[src/rtl/bcd_seq_converter_pkg.sv]
// Shared definitions for the sequential binary-to-BCD converter and display blocks.
package bcd_seq_converter_pkg;

    typedef enum logic [1:0] {
        ST_IDLE  = 2'd0,
        ST_SHIFT = 2'd1,
        ST_DONE  = 2'd2
    } state_e;

    localparam logic [3:0] ADD3_THRESH = 4'd5;

    // True when DIGITS decimal digits can hold the largest WIDTH-bit value.
    function automatic bit digits_ok(input int width, input int digits);
        longint pow10;
        longint max_bin;
        pow10 = 1;
        for (int i = 0; i < digits; i++) begin
            pow10 = pow10 * 10;
        end
        max_bin = (longint'(1) << width) - 1;
        return pow10 > max_bin;
    endfunction

endpackage

[src/rtl/bcd_seq_converter_add3_corr.sv]
// Single BCD digit corrector for double dabble: values of 5 and above get +3.
module bcd_add3_corr
    import bcd_seq_converter_pkg::*;
(
    input  logic [3:0] d,
    output logic [3:0] q
);

    assign q = (d >= ADD3_THRESH) ? (d + 4'd3) : d;

endmodule

[src/rtl/bcd_seq_converter.sv]
// Sequential binary-to-BCD converter, one bit per cycle, valid/ready on both sides.
// Optional leading-zero blanking output enabled by BCD_LEADZERO_BLANK_EN.
//
// state    | meaning
// ST_IDLE  | waiting for in_valid, in_ready=1
// ST_SHIFT | correcting and shifting one bit per cycle
// ST_DONE  | result held until out_ready
module bcd_seq_converter
    import bcd_seq_converter_pkg::*;
#(
    parameter int WIDTH  = 8,
    parameter int DIGITS = 3
) (
    input  logic                clk,
    input  logic                rst,
    input  logic                in_valid,
    output logic                in_ready,
    input  logic [WIDTH-1:0]    bin,
    output logic                out_valid,
    input  logic                out_ready,
    output logic [4*DIGITS-1:0] bcd,
`ifdef BCD_LEADZERO_BLANK_EN
    output logic [DIGITS-1:0]   blank,
`endif
    output logic                busy
);

    localparam int BW = 4 * DIGITS;
    localparam int SW = BW + WIDTH;
    localparam int CW = $clog2(WIDTH + 1);

    if (WIDTH < 2 || !digits_ok(WIDTH, DIGITS)) begin : g_param_check
        $error("bcd_seq_converter: DIGITS=%0d too small for WIDTH=%0d", DIGITS, WIDTH);
    end

    state_e          state_q, state_d;
    logic [SW-1:0]   sreg_q, sreg_d;
    logic [CW-1:0]   cnt_q, cnt_d;
    logic [BW-1:0]   bcd_q, bcd_d;
    logic            out_valid_q, out_valid_d;
    logic [BW-1:0]   corr_digits;
    logic [SW-1:0]   shifted;

    for (genvar i = 0; i < DIGITS; i++) begin : g_corr
        bcd_add3_corr u_corr (
            .d (sreg_q[WIDTH + 4*i +: 4]),
            .q (corr_digits[4*i +: 4])
        );
    end

    assign shifted = {corr_digits, sreg_q[WIDTH-1:0]} << 1;

    always_comb begin
        state_d     = state_q;
        sreg_d      = sreg_q;
        cnt_d       = cnt_q;
        bcd_d       = bcd_q;
        out_valid_d = out_valid_q;
        unique case (state_q)
            ST_IDLE: begin
                if (in_valid) begin
                    sreg_d  = {{BW{1'b0}}, bin};
                    cnt_d   = CW'(WIDTH);
                    state_d = ST_SHIFT;
                end
            end
            ST_SHIFT: begin
                sreg_d = shifted;
                cnt_d  = cnt_q - CW'(1);
                if (cnt_q == CW'(1)) begin
                    bcd_d       = shifted[SW-1 -: BW];
                    out_valid_d = 1'b1;
                    state_d     = ST_DONE;
                end
            end
            ST_DONE: begin
                if (out_ready) begin
                    out_valid_d = 1'b0;
                    state_d     = ST_IDLE;
                end
            end
            default: state_d = ST_IDLE;
        endcase
    end

    always_ff @(posedge clk) begin
        if (rst) begin
            state_q     <= ST_IDLE;
            sreg_q      <= '0;
            cnt_q       <= '0;
            bcd_q       <= '0;
            out_valid_q <= 1'b0;
        end else begin
            state_q     <= state_d;
            sreg_q      <= sreg_d;
            cnt_q       <= cnt_d;
            bcd_q       <= bcd_d;
            out_valid_q <= out_valid_d;
        end
    end

`ifdef BCD_LEADZERO_BLANK_EN
    logic [DIGITS-1:0] blank_q, blank_d;
    logic              higher_zero;

    // blank[0] stays 0 so a zero result still shows one digit.
    always_comb begin
        blank_d     = '0;
        higher_zero = 1'b1;
        for (int i = DIGITS - 1; i > 0; i--) begin
            higher_zero = higher_zero & (bcd_d[4*i +: 4] == 4'd0);
            blank_d[i]  = higher_zero;
        end
    end

    always_ff @(posedge clk) begin
        if (rst) begin
            blank_q <= '0;
        end else if (state_q == ST_SHIFT && cnt_q == CW'(1)) begin
            blank_q <= blank_d;
        end
    end

    assign blank = blank_q;
`endif

    assign bcd       = bcd_q;
    assign out_valid = out_valid_q;
    assign in_ready  = (state_q == ST_IDLE);
    assign busy      = (state_q == ST_SHIFT) || (state_q == ST_DONE);

endmodule

[config.mk]
export PLATFORM = asap7
export DESIGN_NAME = bcd_seq_converter
export DESIGN_NICKNAME = d
export VERILOG_FILES = /design/src/rtl/bcd_seq_converter_pkg.sv /design/src/rtl/bcd_seq_converter_add3_corr.sv /design/src/rtl/bcd_seq_converter.sv
export SDC_FILE = /design/constraint.sdc
export NUM_CORES = 1
export LEC_CHECK = 0
export CAP_MARGIN = 15
export CELL_PAD_IN_SITES_DETAIL_PLACEMENT = 1
export CELL_PAD_IN_SITES_GLOBAL_PLACEMENT = 2
export CORE_UTILIZATION = 44
export CORNER = BC
export DETAILED_ROUTE_END_ITERATION = 7
export DONT_BUFFER_PORTS = 1
export PLACE_DENSITY = 0.92
export SLEW_MARGIN = 5
export SYNTH_ARGS = -nofsm -noshare
export SYNTH_HDL_FRONTEND = slang
export SYNTH_HIERARCHICAL = 1
export SYNTH_MINIMUM_KEEP_SIZE = 0
export SYNTH_SLANG_ARGS = --single-unit
export TNS_END_PERCENT = 100
[constraint.sdc]
# times in ps, capacitances in fF
create_clock -name clk -period 381 [get_ports clk]
set_input_delay 76.2 -clock clk [delete_from_list [all_inputs] [get_ports clk]]
set_output_delay 76.2 -clock clk [all_outputs]
set_load 1 [all_outputs]
After elaboration in Yosys (flattened, before gate mapping)
Index checks and enable logic that the tools add are counted.
{ "word_totals": {"register_bits": 39, "out_inout_bits": 15, "elab_cells": 40} }
{ "classes": {"addsub": 4, "order_cmp": 3, "eq_ne": 6, "mux": 14, "n_reduce_logical": 8} }
{ "ops": {"columns": ["operator", "n"], "rows": [
  ["one-hot mux 20 bit (2 select lines)", 1],
  ["2-to-1 mux 20 bit", 1],
  ["greater-or-equal comparator 4 x 3 -> 1 bit, second input constant", 3],
  ["2-to-1 mux 4 bit", 3],
  ["adder 4 x 2 -> 4 bit, second input constant", 2],
  ["one-hot mux 4 bit (2 select lines)", 1],
  ["2-to-1 mux 2 bit", 3],
  ["!= test 2 bit, second input constant", 3],
  ["one-hot mux 2 bit (3 select lines)", 1],
  ["AND reduction 3 bit", 2],
  ["equality test 4 x 1 -> 1 bit, second input constant", 1],
  ["AND reduction 2 bit", 2],
  ["nonzero test 2 bit", 2],
  ["subtractor 4 x 1 -> 4 bit, second input constant", 1],
  ["adder 3 x 2 -> 3 bit, second input constant", 1],
  ["2-to-1 mux 3 bit", 1],
  ["equality test 2 x 1 -> 1 bit, second input constant", 1],
  ["equality test 2 bit, second input constant", 1],
  ["zero test 2 bit", 1],
  ["2-to-1 mux 1 bit", 2],
  ["one-hot mux 1 bit (2 select lines)", 1],
  ["logical OR 1 bit", 1]
]} }

Depth between registers and ports, before layout
Gate-level depths: netlist (run 1).
{ "depth": {"ltp_word": 3, "mapped_depth": 6, "depth_no_buf": 6} }

By module
Netlist (run 1), hierarchy kept.
{ "modules_own_cells": {"columns": ["mod", "instances", "cells_per_inst", "area_per_inst_um2"], "rows": [
  ["bcd_seq_converter", 1, 183, 24.917],
  ["bcd_add3_corr", 3, 13, 1.283]
]} }

Least setup slack after synthesis (run 1)
Ideal clock, no wire load.
{ "synth_path": {"path_kind": "register to output", "from": "register state_q[1]", "to": "output busy", "arrival_ps": 113.9, "t_required_ps": 304.8, "path_slack_ps": 190.9, "stages_incl_launch_ff": 4, "path_buffers": 2, "cell_sequence": "DFFHQNx1 BUFx2 BUFx2 XOR2x2"} }
{ "synth_via": {"elab_chain_cells": 2, "elab_cells_between_ends": 3} }
{ "synth_rtl": {"columns": ["item", "line", "text"], "rows": [
  ["start, declared", "bcd_seq_converter.sv:36", "state_e state_q, state_d;"],
  ["start signal, assigned", "bcd_seq_converter.sv:94", "state_q <= state_d;"],
  ["equality test 2 x 1 -> 1 bit or equality test 2 bit (tied branches)", "bcd_seq_converter.sv:130", "assign busy = (state_q == ST_SHIFT) || (state_q == ST_DONE);"],
  ["logical OR 1 bit (*)", "bcd_seq_converter.sv:130", null],
  ["end, declared", "bcd_seq_converter.sv:25", "output logic busy"]
]} }
Mark *: on every way between the ends. The rest lies on a longest branch, timed or not.

Worst setup path after layout (run 1)
{ "layout_path": {"from": "register state_q[1]", "to": "register bcd_q[0], in the netlist bcd[0]"} }
{ "layout_via": {"elab_chain_cells": 2} }
{ "layout_rtl": {"columns": ["item", "line", "text"], "rows": [
  ["equality test 2 x 1 -> 1 bit", "bcd_seq_converter.sv:59", "unique case (state_q)"],
  ["AND reduction 2 bit (no source line)", null, null],
  ["end signal, assigned", "bcd_seq_converter.sv:91", "bcd_q <= '0;"],
  ["end signal, assigned", "bcd_seq_converter.sv:97", "bcd_q <= bcd_d;"],
  ["end, declared", "bcd_seq_converter.sv:39", "logic [BW-1:0] bcd_q, bcd_d;"]
]} }
No other way between the ends.
A chain may end at the register's enable or synchronous reset.

==> results of run 1 <==
[routing by layer]
layer  up-vias  part of all wire (%)
M1         744                     -
M7           -                     0
M2         992                    40
M4          20                   6.4
M5           0                   3.9
M6           0                     0
M3          69                    49
[stage by stage]
step           hold slack (ps)  instance area [µm²]  std cells
2_1_floorplan             40.4                 28.5        220
3_3_place_gp              41.8                 29.0        266
3_5_place_dp              41.3                 29.0        266
4_1_cts                   26.4                 29.8        274
5_1_grt                   24.3                 29.8        274
6_report                  27.7                 29.8        274
[registers in the layout (all words and copies together) (netlist names)]
register   cells
out_valid      1
state_q        2
bcd           12
sreg_q        20
cnt_q          4
[worst register-to-register path: stages, from the launching register on]
cell and delay, ps:
DFFHQNx1 83, INVx1 18, OR5x1 91, NAND2x1 33, OA211x2 23
[how the worst max path moves through the flow]
stage	to	slack, ps	startpoint
2_1_floorplan	busy	191	state_q[1]
3_3_place_gp	bcd[2]	135	state_q[1]
3_5_place_dp	bcd[5]	131	state_q[1]
4_1_cts	bcd[0]	130	state_q[1]
5_1_grt	bcd[2]	115	state_q[1]
6_report	bcd[0]	123	state_q[1]
[final cells by class]
type	count	share of cell area (%)
Clock buffer	7	2.40
Clock inverter	1	0.245
Multi-Input combinational cell	130	47.6
Tap cell	58	5.68
Inverter	39	5.93
Sequential cell	39	38.2
[layout by cell type, fill, tap and decap left out]
cell       n
DFFHQNx1  39
INVx1     35
NAND2x1   21
OA211x2   19
AND2x2    17
AO32x1    14
OA21x2    11
NOR2x1    10
AOI221x1   8
AO21x1     7
AOI21x1    5
BUFx2      5
INVx2      4
OAI21x1    4
XOR2x2     3
AO21x2     3
OR3x1      2
OR5x1      1
OAI22x1    1
XNOR2x2    1
AND5x1     1
OR2x2      1
AND4x1     1
BUFx12     1
INVx3      1
BUFx4f     1
[report_power, final]
group	switching [mW]	total, mW	internal (mW)	leakage [nW]
logic	0.0226	0.0430	0.0204	11.2
registers	0.00763	0.173	0.165	6.37
clock network	0.0541	0.0974	0.0433	0.582
==> results.json, run 1 <==
{
  "wire_per_inst_um": 1.70,
  "p_leak_nw": 18.1,
  "hold_end": "out_valid",
  "setup_slack_ps": 123,
  "hold_viol_final": 0,
  "syn_avg_cell_area_um2": 0.130,
  "port_buffers": 0,
  "pre_cts_ws_ps": 131,
  "clock-sinks": 39,
  "synth_warnings": 35,
  "cp_slowest_cell": "OR5x1",
  "cpPeakStageDelay_ps": 91,
  "period_share_pct": 67.6,
  "die_h_um": 10.1,
  "die_x_um": 10.1,
  "grt_use_m4_pct": 2.33,
  "period_minus_slack_ps": 258,
  "fin_nets": 227,
  "p_per_area_mw_per_mm2": 10500,
  "register_area_um2": 11.4,
  "io_pins": 27,
  "postCtsHoldBufs": 0,
  "synth_cells": 220,
  "rows": 29,
  "wl_m2_um": 187,
  "core_area_um2": 62.6,
  "m3_length_um": 229,
  "cp.arrival_ps": 288,
  "status": "finished clean",
  "slew_headroom_pct": 48.7,
  "r2r_slack_ps": 123,
  "multi_input_area_um2": 14.2,
  "grt_pass1_wl_um": 790,
  "start_kind": "register",
  "final_core_util_pct": 47.6,
  "worst-path-stages": 4,
  "grt_max_degree": 29,
  "syn-cell-area_um2": 28.5,
  "gr-usage-all-layers_pct": 6.03,
  "start_util_pct": 45.6,
  "critical_path_buf_inv_count": 1,
  "wl_m4_um": 30,
  "cts_setup_buffers": 0,
  "drtAntennaViolNets": 0,
  "r2r_start": "state_q[1]",
  "hold_path_class": "input port to register",
  "final_layout_size_suffix_gt1_share_pct": 31.0,
  "holdPathStages": 1,
  "drt_iter0_markers": 73,
  "timing.rr.end": "bcd[0]",
  "diodes": 0,
  "cts_tree": "done",
  "cp-end-kind": "register",
  "root_buffer": "BUFx2",
  "tightestPinTransition_ps": 164,
  "power_mw": 0.313,
  "place_congestion": 0.519,
  "wirelength_um": 466,
  "fillers": 417,
  "rsz0062_at_grt": "no",
  "slew_violations": 0,
  "tns_ps": 0,
  "hpwl_um": 318,
  "cp.required_ps": 411,
  "crit_family": "simple AND/OR/NAND/NOR gates",
  "route.vias.total": 1825,
  "maxCapViolations": 0,
  "cts_resized": 0,
  "grt_pass1_vias": 1825,
  "path_clk_slew_ps": 29,
  "fmax_ghz": 3.88,
  "drc_errors": 0,
  "vias_per_cell": 6.66,
  "top_usage_layer": "M3",
  "ir_drop_uv": 2420,
  "htreeDepth": 2,
  "die-area_um2": 101,
  "grt_overflow": 0,
  "critPathMaxFanout": 26,
  "hold_start": "rst",
  "clockBufferDepth": 2,
  "drt_first_pass_iters": 2,
  "grtUsagem2_pct": 12.1,
  "final-setup-viol-count": 0,
  "cts_buffers": 5,
  "clk_latency_ps": 39,
  "crit_chain": "INVx1, OR5x1, NAND2x1, OA211x2",
  "area_growth_pct": 4.40,
  "use_m3_pct": 12.6,
  "synth_nets": 232,
  "skew_ps": 3.56,
  "crit_type": "register to register",
  "reg2reg_depth": 4
}
Note: power is estimated with default switching activity, not from simulation.
==> inputs of run 2 (changes only) <==
--- a/config.mk
+++ b/config.mk
@@ -5,14 +5,15 @@
 export SDC_FILE = /design/constraint.sdc
 export NUM_CORES = 1
 export LEC_CHECK = 0
+export ABC_AREA = 1
 export CAP_MARGIN = 15
 export CELL_PAD_IN_SITES_DETAIL_PLACEMENT = 1
 export CELL_PAD_IN_SITES_GLOBAL_PLACEMENT = 2
-export CORE_UTILIZATION = 44
+export CORE_UTILIZATION = 37
 export CORNER = BC
 export DETAILED_ROUTE_END_ITERATION = 7
 export DONT_BUFFER_PORTS = 1
-export PLACE_DENSITY = 0.92
+export PLACE_DENSITY = 0.83
 export SLEW_MARGIN = 5
 export SYNTH_ARGS = -nofsm -noshare
 export SYNTH_HDL_FRONTEND = slang
==> constraint.sdc (replaced) <==
# times in ps, capacitances in fF
create_clock -name clk -period 233 [get_ports clk]
set_input_delay 46.6 -clock clk [delete_from_list [all_inputs] [get_ports clk]]
set_output_delay 46.6 -clock clk [all_outputs]
set_load 1 [all_outputs]
==> run 2 against run 1 <==
  * Critical path depth rose by 2
  * Setup slack worse by 86 ps
  * Power increased by 74%
  * Global-route usage down 0.88 points
  * Clock power is 63% higher
  * Sequential cell count unchanged
  * Cell count rose by 23%
  * Sequential power increased by 62%
  * Clock-buffer cell count is the same
  * Maximum frequency increased by 32%
  * Sequential share of layout area down 6.2 points
  * Critical path type unchanged
  * Critical endpoint is now bcd[1]
  * Final area is 19% higher
==> results.json, run 2 <==
{
  "p_sw_share_pct": 29.9,
  "final_layout_size_suffix_gt1_share_pct": 28.1,
  "p_leak_nw": 21.4,
  "largest_reg_flops": 20,
  "vias_per_cell": 5.99,
  "rsz0062_at_grt": "no",
  "cp.arrival_ps": 227,
  "status": "finished clean",
  "cp-end-kind": "register",
  "p_switching_mw": 0.163,
  "hold_path_class": "input port to register",
  "seq_power_share_pct": 51.5,
  "grt_use_m4_pct": 1.99,
  "final_area_um2": 35.6,
  "die_x_um": 11.6,
  "start_util_pct": 37.8,
  "die_h_um": 11.6,
  "grt_pass1_wl_um": 915,
  "skew_ps": 4.01,
  "r2r_slack_ps": 38,
  "postCtsHoldBufs": 1,
  "maxCapViolations": 0,
  "period_share_pct": 83.8,
  "combPwrFrac_pct": 19.2,
  "top_register": "sreg_q",
  "gr-usage-all-layers_pct": 5.15,
  "ir_drop_uv": 4480,
  "cts_buffers": 5,
  "diodes": 0,
  "synth_nets": 283,
  "drt_iter0_markers": 31,
  "period_minus_slack_ps": 195,
  "critPathMaxFanout": 26,
  "path_clk_slew_ps": 29,
  "wire_per_inst_um": 1.57,
  "top_usage_layer": "M2",
  "p_int_mw": 0.381,
  "syn_avg_cell_area_um2": 0.125,
  "hpwl_um": 390,
  "fillers": 534,
  "port_buffers": 0,
  "synth_warnings": 35,
  "cp.required_ps": 264,
  "cts_resized": 0,
  "io_pins": 27,
  "clk_latency_ps": 40,
  "root_buffer": "BUFx2",
  "fmax_ghz": 5.12,
  "die-area_um2": 134,
  "tightestPinTransition_ps": 108,
  "crit_chain": "INVx5, NAND2x2, INVx4, NAND3x2, OAI21x1, NOR2x2",
  "clockBufferDepth": 2,
  "rows": 35,
  "syn-cell-area_um2": 34.0,
  "crit_type": "register to register",
  "slew_violations": 0,
  "core_area_um2": 89.8,
  "tns_ps": 0,
  "place_congestion": 0.494,
  "htreeDepth": 2,
  "area_growth_pct": 4.72,
  "slew_headroom_pct": 66.4,
  "cp_slowest_cell": "DFFHQNx1",
  "wirelength_um": 528,
  "dpl-instance-area_um2": 34.7,
  "fin_nets": 278,
  "p_clk_share_pct": 29.3,
  "cts_tree": "done",
  "hold_viol_final": 0,
  "cpPeakStageDelay_ps": 63,
  "cts_setup_buffers": 0,
  "start_kind": "register",
  "route.vias.total": 2018,
  "drt_first_pass_iters": 2,
  "grtUsagem2_pct": 11.3,
  "use_m3_pct": 10.2,
  "grt_overflow": 0,
  "drtAntennaViolNets": 0,
  "drc_errors": 0,
  "final-setup-viol-count": 0,
  "layout.cells.most_common": "INVx1",
  "layout_common_cells": "43 x INVx1, 39 x DFFHQNx1, 26 x AND2x2",
  "synth_cells": 271,
  "grt_max_degree": 27,
  "clock-sinks": 39,
  "grt_pass1_vias": 2059,
  "p_per_area_mw_per_mm2": 15300
}
## run 2: cell types whose count changed in the layout (fill, tap and decap cells not counted), moves of 14 or more
cell,before,now
OA211x2,19,1
NOR2x2,0,15
OAI21x1,4,22
AO32x1,14,0
AOI21x1,5,21
## run 2: worst paths after layout
| path | startpoint | to | cells past startpoint |
|---|---|---|---|
| max reg2reg | state_q[0] | bcd[1] | 6 |
| min reg2reg | sreg_q[1] | sreg_q[1] | 2 |
| min | rst | sreg_q[3] | 2 |
| max | state_q[0] | bcd[1] | 6 |
## run 2: power groups by stage
stage | clock network, mW | registers, mW | logic [mW]
2_1_floorplan | 0 | 0.286 | 0.106
3_3_place_gp | 0 | 0.290 | 0.103
3_5_place_dp | 0 | 0.291 | 0.104
4_1_cts | 0.162 | 0.281 | 0.106
5_1_grt | 0.170 | 0.282 | 0.110
6_report | 0.159 | 0.280 | 0.105
## run 2: worst max-delay path, delay by kind of cell (launching register included)
kind	cells	cell delay, ps
AO/OA/AOI/OAI	1	19
buffers and inverters	2	28
flip-flops	1	63
AND/OR/NAND/NOR	3	69
## run 2: stage by stage
stage	instances	hold slack, ps	utilization (%)	setup WS, ps	total power, mW
final	337	7.14	39.6	37.8	0.544
after global routing	337	4.62	39.6	27.3	0.562
after CTS	337	6.02	39.6	37.4	0.549
after detailed placement	328	43.0	38.6	37.8	0.395
after global placement	328	42.9	38.6	41.5	0.394
after floorplan	271	43.7	-	69.7	0.392
## run 2: layout make-up
| class | count | area (µm²) | area share (%) |
|---|---|---|---|
| Clock buffer | 7 | 0.714 | 2.01 |
| Inverter | 45 | 2.07 | 5.82 |
| Tap cell | 70 | 2.04 | 5.74 |
| Sequential cell | 39 | 11.4 | 32.0 |
| Clock inverter | 1 | 0.0729 | 0.205 |
| Multi-Input combinational cell | 170 | 18.8 | 52.9 |
| Timing Repair Buffer | 5 | 0.481 | 1.35 |
## run 2: per-layer routing
metal,vias to the layer above,wire [µm],share of wire (%)
M7,-,0,0
M6,0,0,0
M3,56,249,47
M1,838,-,-
M4,18,31,5.9
M5,0,17,3.2
M2,1106,228,43
==> inputs of run 3 (changes only) <==
==> constraint.sdc (replaced) <==
# times in ps, capacitances in fF
create_clock -name clk -period 165 [get_ports clk]
set_input_delay 33 -clock clk [delete_from_list [all_inputs] [get_ports clk]]
set_output_delay 33 -clock clk [all_outputs]
set_load 1 [all_outputs]
==> run 3 against run 2 <==
  * Die area unchanged
  * Via count up 4.6%
  * Combinational power up 65%
  * Non-clock buffer count up 22
  * Register-to-register slack worse by 31 ps
  * Largest power group unchanged
  * Critical path type is now register to primary output
  * Cell count up 6.5%
  * First-iteration DRC count down 23%
==> results.json, run 3 (synthesized netlist as in run 2, its figures left out) <==
{
  "power_mw": 0.859,
  "fin_nets": 300,
  "tns_ps": 0,
  "critPathMaxFanout": 4,
  "drt_first_pass_iters": 2,
  "clock-sinks": 39,
  "area_growth_pct": 11.8,
  "maxCapViolations": 0,
  "cp.required_ps": 132,
  "start_util_pct": 37.8,
  "grt_max_degree": 18,
  "register_area_um2": 11.4,
  "grt_pass1_vias": 2082,
  "grt_pass1_wl_um": 974,
  "layout_common_cells": "41 x INVx1, 39 x DFFHQNx1, 26 x AND2x2",
  "cp-end-kind": "primary output",
  "clk_latency_ps": 40,
  "period_share_pct": 97.7,
  "timing.rr.end": "sreg_q[10]",
  "fmax_ghz": 6.21,
  "die-area_um2": 134,
  "crit_type": "register to primary output",
  "whs_ps": 4.77,
  "r2r_slack_ps": 7,
  "r2r_start": "sreg_q[8]",
  "layout.cells.most_common": "INVx1",
  "multi_input_area_um2": 18.8,
  "top_register": "sreg_q",
  "diodes": 0,
  "root_buffer": "BUFx2",
  "path_clk_slew_ps": 28,
  "gr-usage-all-layers_pct": 5.57,
  "p_per_area_mw_per_mm2": 22600,
  "place_congestion": 0.504,
  "period_minus_slack_ps": 161,
  "skew_ps": 3.70,
  "wl_m2_um": 252,
  "wl_m4_um": 30,
  "final-setup-viol-count": 0,
  "drt_iter0_markers": 24,
  "rsz0062_at_grt": "yes",
  "cp.arrival_ps": 128,
  "route.vias.total": 2110,
  "core_area_um2": 89.8,
  "grt_overflow": 0,
  "clockBufferDepth": 2,
  "status": "finished clean",
  "slew_violations": 0,
  "wire_per_inst_um": 1.58,
  "io_pins": 27,
  "reg2reg_depth": 7,
  "cts_tree": "done",
  "hold_viol_final": 0,
  "hpwl_um": 416,
  "holdPathStages": 3,
  "hold_start": "bin[5]",
  "tightestPinTransition_ps": 52.5,
  "dpl-instance-area_um2": 36.2,
  "final_area_um2": 38.0,
  "p_leak_nw": 24.5,
  "hold_path_class": "input port to register",
  "start_kind": "register",
  "drtAntennaViolNets": 0,
  "die_x_um": 11.6,
  "die_h_um": 11.6,
  "ir_drop_uv": 5820,
  "slew_headroom_pct": 83.6,
  "m3_length_um": 269,
  "port_buffers": 0,
  "vias_per_cell": 5.88,
  "wirelength_um": 569,
  "fillers": 569,
  "final_layout_size_suffix_gt1_share_pct": 34.3,
  "drc_errors": 0,
  "cts_buffers": 5,
  "largest_reg_flops": 20,
  "hold_end": "sreg_q[5]",
  "htreeDepth": 2,
  "rows": 35
}
==> run 3: timing repair <==
action | in CTS | in global routing
endpoints found under the setup margin | 2 | 5
pin swaps | 1 | 5
endpoints found under the hold margin | 14 | 0
cloned | 0 | 0
setup buffers | 3 | 2
gates resized for setup | 0 | 3
hold buffers | 2 | 0
==> run 3: stage by stage <==
stage	worst slack (ps)	utilization [%]	std cells
2_1_floorplan	1.67	-	271
3_3_place_gp	4.83	40.3	344
3_5_place_dp	3.04	40.3	344
4_1_cts	-8.86	42.0	357
5_1_grt	-1.48	42.3	359
6_report	3.86	42.3	359
==> run 3: power breakdown <==
group          total, mW  switching (mW)  internal, mW
Combinational      0.173           0.100        0.0728
Sequential         0.391          0.0110         0.380
Clock              0.295           0.125         0.170
Total              0.859           0.236         0.623
==> run 3: metal layers <==
metal / global-route usage, % / share of wire, %
M4: 2.02 / 5.3
M3: 10.6 / 47
M6: 0 / 0
M7: 0 / 0
M2: 12.9 / 44
M5: 1.69 / 2.8
==> run 3: worst max-delay path by stage <==
stage                     startpoint          to  slack (ps)  cells after the start
after floorplan           state_q[0]      bcd[3]           2                      8
after global placement     sreg_q[9]  sreg_q[10]           5                      7
after detailed placement   sreg_q[9]  sreg_q[10]           3                      7
after CTS                 state_q[0]        busy          -9                      2
after global routing      state_q[1]        busy          -1                      2
final                     state_q[0]        busy           4                      2
==> run 3: area by class of cell <==
type / instances / area share, %
Multi-Input combinational cell: 170 / 49.5
Clock buffer: 8 / 2.92
Sequential cell: 39 / 30.0
Tap cell: 70 / 5.38
Timing Repair Buffer: 27 / 6.68
Inverter: 45 / 5.53
==> run 3: worst max-delay path, stage by stage, from the launching register on <==
cell and delay (ps):
DFFHQNx1 43, BUFx3 17, XOR2x2 27
